[src/rtl/led_matrix_scanner.sv]
// Row-scanning LED matrix driver with double-buffered frame store, row dwell and inter-row blanking.
// Optional macro LED_SCAN_BRIGHTNESS_EN adds a per-row brightness input that trims column on-time.
module led_matrix_scanner #(
   parameter int ROWS  = 5,
   parameter int COLS  = 7,
   parameter int DWELL = 1000,
   parameter int BLANK = 2
) (
   input  logic                     CLK,
   input  logic                     RST,
   input  logic [ROWS*COLS-1:0]     frame_in,
   input  logic                     frame_valid,
   output logic                     frame_ready,
   output logic [ROWS-1:0]          row_out,
   output logic [COLS-1:0]          col_out,
   output logic                     frame_start,
   output logic [$clog2(ROWS)-1:0]  row_idx
`ifdef LED_SCAN_BRIGHTNESS_EN
   ,
   input  logic [$clog2(DWELL+1)-1:0] bright
`endif
);

   localparam int RW   = $clog2(ROWS);
   localparam int MAXC = (DWELL > BLANK) ? DWELL : BLANK;
   localparam int PW   = $clog2(MAXC + 1);

   typedef enum logic {S_BLANK, S_DRIVE} state_t;

   state_t                r_state;
   logic [PW-1:0]         r_phase;
   logic [RW-1:0]         r_row;
   logic [ROWS*COLS-1:0]  r_active;
   logic [ROWS*COLS-1:0]  r_shadow;
   logic                  r_pending;

   logic                  w_last_blank;
   logic                  w_last_drive;
   logic                  w_row_last;
   logic [RW-1:0]         w_row_next;
   logic [ROWS-1:0]       w_onehot;
   logic [COLS-1:0]       w_cols;
   logic                  w_capture;

   assign w_last_blank = (r_phase == PW'(BLANK - 1));
   assign w_last_drive = (r_phase == PW'(DWELL - 1));
   assign w_row_last   = (r_row == RW'(ROWS - 1));
   assign w_row_next   = w_row_last ? '0 : r_row + RW'(1);
   assign w_onehot     = ROWS'(1) << r_row;
   assign w_capture    = frame_valid && frame_ready;

`ifdef LED_SCAN_BRIGHTNESS_EN
   localparam int BW = $clog2(DWELL + 1);
   localparam int CW = (PW > BW) ? PW : BW;
   logic [BW-1:0] r_bright;

   // Columns are lit only for the first r_bright cycles of each dwell.
   assign w_cols = (CW'(r_phase) < CW'(r_bright)) ? r_active[r_row*COLS +: COLS] : '0;
`else
   assign w_cols = r_active[r_row*COLS +: COLS];
`endif

   // Outputs are registered images of the FSM state, so they trail it by one cycle.
   always_ff @(posedge CLK) begin
      if (RST) begin
         r_state     <= S_BLANK;
         r_phase     <= '0;
         r_row       <= '0;
         r_active    <= '0;
         r_shadow    <= '0;
         r_pending   <= 1'b0;
         frame_ready <= 1'b1;
         row_out     <= '0;
         col_out     <= '0;
         frame_start <= 1'b0;
         row_idx     <= '0;
`ifdef LED_SCAN_BRIGHTNESS_EN
         r_bright    <= '0;
`endif
      end else begin
         frame_start <= (r_state == S_BLANK) && (r_phase == '0) && (r_row == '0);
         row_idx     <= r_row;
         if (r_state == S_DRIVE) begin
            row_out <= w_onehot;
            col_out <= w_cols;
         end else begin
            row_out <= '0;
            col_out <= '0;
         end

         case (r_state)
            S_BLANK: begin
               if (w_last_blank) begin
                  r_state <= S_DRIVE;
                  r_phase <= '0;
`ifdef LED_SCAN_BRIGHTNESS_EN
                  r_bright <= bright;
`endif
               end else begin
                  r_phase <= r_phase + PW'(1);
               end
            end
            default: begin
               if (w_last_drive) begin
                  r_state <= S_BLANK;
                  r_phase <= '0;
                  r_row   <= w_row_next;
                  // Swap only at the frame boundary so a frame is never torn.
                  if (w_row_last && r_pending) begin
                     r_active    <= r_shadow;
                     r_pending   <= 1'b0;
                     frame_ready <= 1'b1;
                  end
               end else begin
                  r_phase <= r_phase + PW'(1);
               end
            end
         endcase

         // Ready implies no pending frame, so this never collides with the swap above.
         if (w_capture) begin
            r_shadow    <= frame_in;
            r_pending   <= 1'b1;
            frame_ready <= 1'b0;
         end
      end
   end

endmodule

[config.mk]
export PLATFORM = asap7
export DESIGN_NAME = led_matrix_scanner
export DESIGN_NICKNAME = d
export VERILOG_FILES = /design/src/rtl/led_matrix_scanner.sv
export SDC_FILE = /design/constraint.sdc
export NUM_CORES = 1
export LEC_CHECK = 0
export ABC_AREA = 1
export ABC_CLOCK_PERIOD_IN_PS = 560
export BUFFER_PORTS_ARGS = -buffer_cell BUFx2_ASAP7_75t_R
export CAP_MARGIN = 5
export CELL_PAD_IN_SITES_DETAIL_PLACEMENT = 0
export CELL_PAD_IN_SITES_GLOBAL_PLACEMENT = 2
export CORE_UTILIZATION = 39
export CORNER = WC
export DETAILED_ROUTE_END_ITERATION = 16
export GPL_ROUTABILITY_DRIVEN = 1
export PLACE_DENSITY_LB_ADDON = 0.1
export REMOVE_ABC_BUFFERS = 1
export SYNTH_ARGS = -nofsm -noshare
export SYNTH_HDL_FRONTEND = slang
export SYNTH_SLANG_ARGS = --single-unit
[constraint.sdc]
# times in ps, capacitances in fF
create_clock -name CLK -period 560 [get_ports CLK]
set_clock_uncertainty 15 [all_clocks]
set_input_delay 28 -clock CLK [delete_from_list [all_inputs] [get_ports CLK]]
set_output_delay 28 -clock CLK [all_outputs]
set_load 5 [all_outputs]
# Word level (Yosys, flattened, before mapping)
# Cells that the tools add are included.
[totals] ff_bits=102 latch_bits=0 ramBits=0 romBits=0 output_inout_bits=17 n_memories=0
[classes] n_addsub=2 mul=1 div_mod_pow=0 magnitude_cmp=0 n_eq_ne=3 n_shift=2 n_mux=15 bitwise=1 reduce_logical=13
[op_table] operator="$shiftx 35x7->7" count=1
[op_table] operator="$mux 10" count=3
[op_table] operator="$mux 1" count=11
[op_table] operator="$add 10x1->10 const B" count=1
[op_table] operator="$eq 10x1->1 const B" count=1
[op_table] operator="$eq 10x10->1 const B" count=1
[op_table] operator="$logic_not 10->1" count=1
[op_table] operator="$mul 3x3->6 const B" count=1
[op_table] operator="$reduce_and 3->1" count=2
[op_table] operator="$reduce_bool 2->1" count=3
[op_table] operator="$shl 1x3->5 const A" count=1
[op_table] operator="$logic_and 1x1->1" count=4
[op_table] operator="$add 3x1->3 const B" count=1
[op_table] operator="$eq 3x3->1 const B" count=1
[op_table] operator="$logic_not 3->1" count=1
[op_table] operator="$mux 3" count=1
[op_table] operator="$reduce_and 2->1" count=1
[op_table] operator="$reduce_or 2->1" count=1
[op_table] operator="$not 1->1" count=1

# Longest topological paths before layout
# Gate-level depths: netlist of run 1.
[logic_depth] word_depth=6 mapped_depth=8 mapped_depth_nobuf=7

# Worst setup path after synthesis of run 1
# No wires, ideal clock.
[synth_path] kind="reg-to-reg" from="register r_phase[5]" to="register r_active[10]" setup_ps=10.9 t_arrival_ps=387.1 t_required_ps=534.1 setup_slack_ps=147.1 path_stages_with_launch=9 period_less_slack_ps=412.9 cell_sequence="DFFHQNx1 -> INVx1 -> NAND3x1 -> NOR2x1 -> NAND3x2 -> NOR2x2 -> BUFx12f -> NAND2x2 -> AOI21x1"
[synth_via] elab_chain_len=2
[synth_rtl] element="start, declared" line_no="31" source="logic [PW-1:0] r_phase;"
[synth_rtl] element="start signal, assigned" line_no="100" source="r_phase <= r_phase + PW'(1);"
[synth_rtl] element="start signal, assigned" line_no="115" source="r_phase <= r_phase + PW'(1);"
[synth_rtl] element="$eq 10x10->1" line_no="46" source="assign w_last_drive = (r_phase == PW'(DWELL - 1));"
[synth_rtl] element="$reduce_and 3->1 (no line)"
[synth_rtl] element="end signal, assigned" line_no="110" source="r_active <= r_shadow;"
[synth_rtl] element="end, declared" line_no="33" source="logic [ROWS*COLS-1:0] r_active;"
# No other way between the ends.
# A chain may end at the register's enable or synchronous reset.

# Worst setup path in the final report of run 1
[layout_path] from="register r_phase[5]" to="register r_active[18]"
# Same word-level chain as after synthesis.

==> results of run 1 <==
-- synthesized netlist by cell type, types with 5 or more instances --
master | n | area (sq um)
AND3x1 | 16 | 1.40
AO21x1 | 7 | 0.612
BUFx2 | 58 | 4.23
AOI211x1 | 5 | 0.875
AOI21x1 | 40 | 4.67
NOR2x1 | 27 | 2.36
AND2x2 | 12 | 1.05
INVx1 | 103 | 4.51
NAND2x1 | 46 | 4.02
NAND2x2 | 32 | 4.67
DFFHQNx1 | 102 | 29.7
OA211x2 | 35 | 4.08
OAI21x1 | 39 | 4.55
OR3x1 | 6 | 0.525
OAI22x1 | 8 | 1.17
-- cell usage in the layout, fill, tap and decap left out, types with 8 or more instances in the layout --
master,n
BUFx2,134
AND3x1,16
AOI21x1,40
OA211x2,35
AND2x2,12
NAND2x1,46
DFFHQNx1,102
OAI22x1,8
NAND2x2,32
BUFx4,9
INVx1,102
NOR2x1,27
OAI21x1,39
-- worst register-to-register path: cells and delay by family (launching register included) --
family	cells	stage delay (ps)
simple gates	3	98
buf+inv	2	159
compound gates	2	70
flops	1	107
-- cell families (layout without fill, tap and decap cells) --
family / after synthesis / count (layout) / share of synthesized area [%]
AOI/OAI and AO/OA: 138 / 138 / 22.5
buffers and inverters: 170 / 259 / 13.7
xor gates and xnor gates: 4 / 4 / 0.875
DFF: 102 / 102 / 40.6
and+or+nand+nor: 153 / 153 / 22.3
-- stage by stage --
stage | TNS, ps | utilization, % | setup WS (ps) | total power, mW
after floorplan | -9299 | - | -177 | 0.214
after global placement | 0 | 41.1 | 97.1 | 0.220
after detailed placement | 0 | 41.1 | 99.1 | 0.221
after CTS | 0 | 44.8 | 88.3 | 0.311
after global routing | 0 | 44.8 | 67.4 | 0.318
final | 0 | 44.8 | 85.6 | 0.308
-- worst paths after layout --
path / from / to / slack [ps] / cells past startpoint
max reg2reg: r_phase[5] / r_active[18] / 86 / 7
max: r_phase[5] / r_active[18] / 86 / 7
min: RST / row_out[1] / 5 / 4
min reg2reg: r_active[32] / col_out[4] / 61 / 1
-- routing by layer --
layer	global-route usage (%)	up-vias	wire, um
M5	2.23	0	38
M2	14.5	2385	539
M6	0	0	0
M4	1.88	38	66
M7	0	-	0
M1	-	1927	-
M3	11.9	120	556
-- final cells by class --
| cell class | instances | area, sq um | share of cell area (%) |
|---|---|---|---|
| repair buffers | 137 | 10.2 | 12.4 |
| inverters | 106 | 4.69 | 5.68 |
| multi-input cells | 295 | 33.5 | 40.5 |
| well taps | 100 | 2.92 | 3.53 |
| flip-flops and latches | 102 | 29.7 | 36.0 |
| clock buffers | 16 | 1.56 | 1.89 |
-- power by group through the flow --
stage | combinational [mW] | clock, mW | sequential (mW)
5_1_grt | 0.0406 | 0.0957 | 0.182
4_1_cts | 0.0387 | 0.0908 | 0.181
6_report | 0.0383 | 0.0884 | 0.181
3_3_place_gp | 0.0320 | 0 | 0.188
2_1_floorplan | 0.0259 | 0 | 0.188
3_5_place_dp | 0.0321 | 0 | 0.188
-- sequential cells by signal, summed over array words and instances, names as in the netlist --
name and cells:
r_state 1, row_out 5, r_pending 1, r_row 3, row_idx 3, r_shadow 35
frame_start 1, r_active 35, r_phase 10, frame_ready 1, col_out 7
==> results.py, run 1 <==
metrics = {
    "run_status": {
        "status": "finished clean",
    },
    "clock_network": {
        "cts_buffers": 9,
        "hold_buffers": 72,
        "cts_tree": "done",
        "cts-root-buf": "BUFx4",
        "h-tree-depth": 3,
        "cts.sinks": 102,
        "clk_path_buf_depth": 2,
        "clk_pin_slew_worst_paths_ps": 44,
        "cts_resized": 0,
        "postCtsSetupBuffers": 0,
        "insertion_delay_ps": 97,
    },
    "power": {
        "p_seq_share_pct": 58.8,
        "p_clk_share_pct": 28.7,
        "vdd_drop_max_mv": 1.02,
        "power_density_nw_per_um2": 3730,
        "power_leakage_nw": 946,
        "p_sw_share_pct": 24.7,
        "p_switching_mw": 0.0760,
        "power.internal_mw": 0.231,
        "pwr-share-comb_pct": 12.4,
    },
    "critical_path": {
        "cpPeakStageDelay_ps": 112,
        "cp-end-kind": "register",
        "path_class": "reg2reg",
        "arrival_ps": 530,
        "crit_family": "buffers and inverters",
        "cp_slowest_cell": "BUFx3",
        "cp_num_buf_inv": 2,
        "crit_chain": "INVx1, NAND3x1, NOR2x1, NAND3x2, BUFx3, OAI21x1, AOI21x1",
        "cp_data_required_time_ps": 615,
        "crit_path_start_kind": "register",
        "path_max_fanout": 35,
    },
    "synth": {
        "synth_area_sq_um": 73.3,
        "ys_types": 30,
        "yosysSeqAreaShare_pct": 40.6,
        "syn_area_per_cell_sq_um": 0.129,
        "ys.flop_type": "DFFHQNx1",
        "yosys_warnings": 1,
        "ys_ff_latch": 102,
        "syn-instance-count": 567,
        "async_flop_share_pct": 0,
    },
    "floorplan": {
        "die-area_sq_um": 247,
        "core_area_sq_um": 184,
        "io_pins": 55,
        "initial_utilization_pct": 39.7,
        "num_rows": 50,
        "die_w_um": 15.7,
        "die_y_um": 15.7,
    },
    "grt": {
        "first_global_vias": 4266,
        "track_usage_pct": 6.23,
        "grt_overflow": 0,
        "grt_max_degree": 73,
        "grt_pass1_wl_um": 1960,
    },
    "routing": {
        "first_pass_iters": 3,
        "drt_iter0_markers": 52,
        "antenna_left": 0,
        "wl_per_cell_um": 1.59,
        "drc": 0,
        "finalWirelength_um": 1200,
        "vias_per_cell": 5.91,
        "routed-via-count": 4470,
    },
    "finish": {
        "final_cells": 756,
        "fillers": 1012,
        "diodes": 0,
        "area_growth_pct": 12.7,
        "final_area_sq_um": 82.6,
        "final_nets": 689,
        "drive_gt1_share_pct": 37.3,
    },
    "sta": {
        "worstMarginPinSlew_ps": 224,
        "max_clock_freq_ghz": 2.11,
        "rsz0062_at_grt": "no",
        "holdWs_ps": 5.03,
        "slew_viol_final": 0,
        "post-route-min-period_ps": 474,
        "slew_headroom_pct": 30.0,
        "hold_viol": 0,
        "fin_crit_sh_pct": 84.7,
        "setup_violations": 0,
    },
    "place": {
        "dpl.cell_count": 668,
        "portBuffers": 54,
        "placed_cell_area_sq_um": 75.8,
        "hpwl_um": 826,
        "gp_congestion": 0.542,
    },
    "min_path": {
        "hold_class": "in2reg",
    },
    "run": {
        "drv_cap": 0,
    },
}
No activity file was read; power rests on OpenSTA's default activity.
==> run 2: changes to the inputs <==
--- a/config.mk
+++ b/config.mk
@@ -5,8 +5,8 @@
 export SDC_FILE = /design/constraint.sdc
 export NUM_CORES = 1
 export LEC_CHECK = 0
-export ABC_AREA = 1
-export ABC_CLOCK_PERIOD_IN_PS = 560
+export ABC_AREA = 0
+export ABC_CLOCK_PERIOD_IN_PS = 460
 export BUFFER_PORTS_ARGS = -buffer_cell BUFx2_ASAP7_75t_R
 export CAP_MARGIN = 5
 export CELL_PAD_IN_SITES_DETAIL_PLACEMENT = 0
==> constraint.sdc (replaced) <==
# times in ps, capacitances in fF
create_clock -name CLK -period 460 [get_ports CLK]
set_clock_uncertainty 15 [all_clocks]
set_input_delay 23 -clock CLK [delete_from_list [all_inputs] [get_ports CLK]]
set_output_delay 23 -clock CLK [all_outputs]
set_load 5 [all_outputs]
==> run 2 against run 1 <==
  * Final area fell by 6.3%
  * Global-route usage rose by 0.78 points
  * Via count increased by 3.6%
  * Worst setup slack worse by 69 ps
  * First-iteration DRC count rose to 2.5 times the previous value
  * Sequential power increased by 21%
  * Highest routed layer unchanged
==> results.py, run 2 <==
metrics = {
    "run_status": {
        "status": "finished clean",
    },
    "floorplan": {
        "initial_utilization_pct": 39.8,
        "die_w_um": 15.1,
        "die_y_um": 15.1,
        "core_area_sq_um": 169,
        "num_rows": 48,
        "die-area_sq_um": 229,
        "io_pins": 55,
    },
    "power": {
        "pwr-share-comb_pct": 10.7,
        "p_clk_share_pct": 31.0,
        "p_sw_share_pct": 23.5,
        "p_total_mw": 0.375,
        "power_density_nw_per_um2": 4840,
        "power_leakage_nw": 1010,
        "vdd_drop_max_mv": 1.35,
        "p_switching_mw": 0.0882,
        "p_seq_share_pct": 58.4,
        "power.internal_mw": 0.286,
    },
    "run": {
        "drv_cap": 0,
    },
    "synth": {
        "ys_types": 24,
        "synth_compound_area_share_pct": 19.1,
        "synth_area_sq_um": 67.4,
        "yosysSeqAreaShare_pct": 44.1,
        "synthXorXnorAreaFrac_pct": 0.952,
        "synth_comb_area_leader": "simple AND/OR/NAND/NOR gates",
        "synth_top_area_share_pct": 44.1,
        "yosys.area.top_type": "DFFHQNx1",
        "async_flop_share_pct": 0,
        "synthSimpleGateAreaFrac_pct": 23.9,
        "ys.flop_type": "DFFHQNx1",
        "yosys_warnings": 1,
        "syn-instance-count": 513,
        "synth_most_common_cell": "DFFHQNx1",
        "synth_area_leaders": "DFFHQNx1, BUFx2, OAI21x1",
        "synth_fa_ha_area_share_pct": 0,
        "yosys-top-cells-count": "DFFHQNx1, BUFx2, NAND2x1, OAI21x1",
        "ys_ff_latch": 102,
        "syn_area_per_cell_sq_um": 0.131,
    },
    "place": {
        "portBuffers": 54,
        "gp_congestion": 0.511,
        "hpwl_um": 810,
        "placed_cell_area_sq_um": 70.0,
    },
    "critical_path": {
        "arrival_ps": 502,
        "crit_path_start_kind": "register",
        "path_class": "reg2reg",
        "path_max_fanout": 20,
        "cpPeakStageDelay_ps": 104,
        "cp-end-kind": "register",
        "cp_data_required_time_ps": 518,
        "cp_common_cell": "OR5x1",
        "cp_slowest_cell": "DFFHQNx1",
        "crit_chain": "OR3x1, OR5x1, BUFx3, OR5x1, OAI21x1",
    },
    "routing": {
        "wl_per_cell_um": 1.85,
        "vias_per_cell": 6.66,
        "first_pass_iters": 3,
        "drc": 0,
        "finalWirelength_um": 1280,
        "drt_iter0_markers": 131,
        "antenna_left": 0,
        "routed-via-count": 4631,
    },
    "clock_network": {
        "cts_tree": "done",
        "clk_path_buf_depth": 2,
        "cts-root-buf": "BUFx4",
        "cts.sinks": 102,
        "cts_resized": 0,
        "cts_buffers": 9,
        "clk_pin_slew_worst_paths_ps": 43,
        "h-tree-depth": 3,
        "insertion_delay_ps": 96,
    },
    "min_path": {
        "hold_class": "in2reg",
    },
    "finish": {
        "reg_top3": "r_active x35, r_shadow x35, r_phase x10",
        "final_nets": 633,
        "final_area_sq_um": 77.4,
        "fin_util_pct": 45.7,
        "mostFrequentLayoutCells": "BUFx2, DFFHQNx1, NAND2x1, OAI21x1",
        "area_growth_pct": 14.8,
        "layout_commonest_cell": "BUFx2",
        "drive_gt1_share_pct": 45.1,
        "diodes": 0,
    },
    "grt": {
        "grt_overflow": 0,
        "use_m2_pct": 16.4,
        "top_usage_layer": "M2",
        "gr-usage-m4_pct": 1.76,
        "grt_max_degree": 59,
        "first_global_vias": 4592,
        "track_usage_pct": 7.01,
        "grt_pass1_wl_um": 2100,
        "gr-usage-m3_pct": 13.8,
    },
    "sta": {
        "rsz0062_at_grt": "no",
        "worstMarginPinSlew_ps": 176,
        "slew_viol_final": 0,
        "hold_viol": 0,
        "post-route-min-period_ps": 444,
        "fin_crit_sh_pct": 96.5,
        "slew_headroom_pct": 45.0,
        "setup_violations": 0,
        "holdWs_ps": 5.45,
        "max_clock_freq_ghz": 2.25,
    },
}
==> run 2: changes by cell type in the layout (fill, tap and decap cells not counted), sizes merged, moves of 5 or more <==
cell | before | now
NAND3 | 5 | 0
AOI21 | 40 | 0
OR5 | 0 | 37
OR2 | 0 | 42
INV | 106 | 44
OA211 | 35 | 42
AO32 | 0 | 7
OAI21 | 39 | 46
NAND2 | 78 | 46
OAI22 | 8 | 0
NOR2 | 29 | 6
BUF | 153 | 168
==> run 2: layout make-up <==
cell class	count	area, sq um
timing repair buffer	155	11.7
sequential	102	29.7
clock inverter	2	0.146
tap	96	2.80
clock buffer	13	1.56
fill	911	92.0
inverter	42	1.85
multi-input combinational	285	29.6
==> run 2: routing by layer <==
layer | wire [um] | part of all wire, %
M2 | 579 | 45
M5 | 39 | 3.0
M4 | 59 | 4.6
M3 | 605 | 47
M7 | 0 | 0
M6 | 0 | 0
==> run 2: power by group through the flow <==
stage	Clock (mW)	Combinational, mW	Sequential [mW]
finish	0.116	0.0400	0.219
global route	0.124	0.0423	0.219
CTS	0.118	0.0396	0.219
detailed placement	0	0.0312	0.228
global placement	0	0.0310	0.228
floorplan	0	0.0227	0.227
==> run 2: stage by stage <==
step	worst slack [ps]	setup TNS [ps]	instances
floorplan	-282	-15936	429
global placement	25.4	0	602
detailed placement	17.5	0	602
CTS	9.74	0	692
global route	3.41	0	695
finish	16.1	0	695
==> run 2: critical path: cells and delay by family (launching register included) <==
family	cells	cell delay (ps)
AND/OR/NAND/NOR	3	226
flip-flops	1	104
buffers and inverters	1	56
AO/OA/AOI/OAI	1	16
==> run 2: cell families after synthesis <==
group           after synthesis
compound gates              112
xor+xnor                      4
flops                       102
buf+inv                     126
simple gates                169
==> run 2: repair_timing <==
item / 4_1_cts / 5_1_grt
endpoints found under the setup margin: 0 / 16
hold buffers: 75 / 0
setup buffers: 0 / 3
endpoints found under the hold margin: 46 / 0
==> run 2: path summary, 6_finish.rpt <==
check / end / slack (ps) / cells past startpoint / start
setup / recovery: r_active[30] / 16 / 5 / r_phase[1]
hold / removal: r_active[33] / 5 / 4 / RST
setup reg to reg: r_active[30] / 16 / 5 / r_phase[1]
hold reg to reg: r_pending / 76 / 1 / r_pending
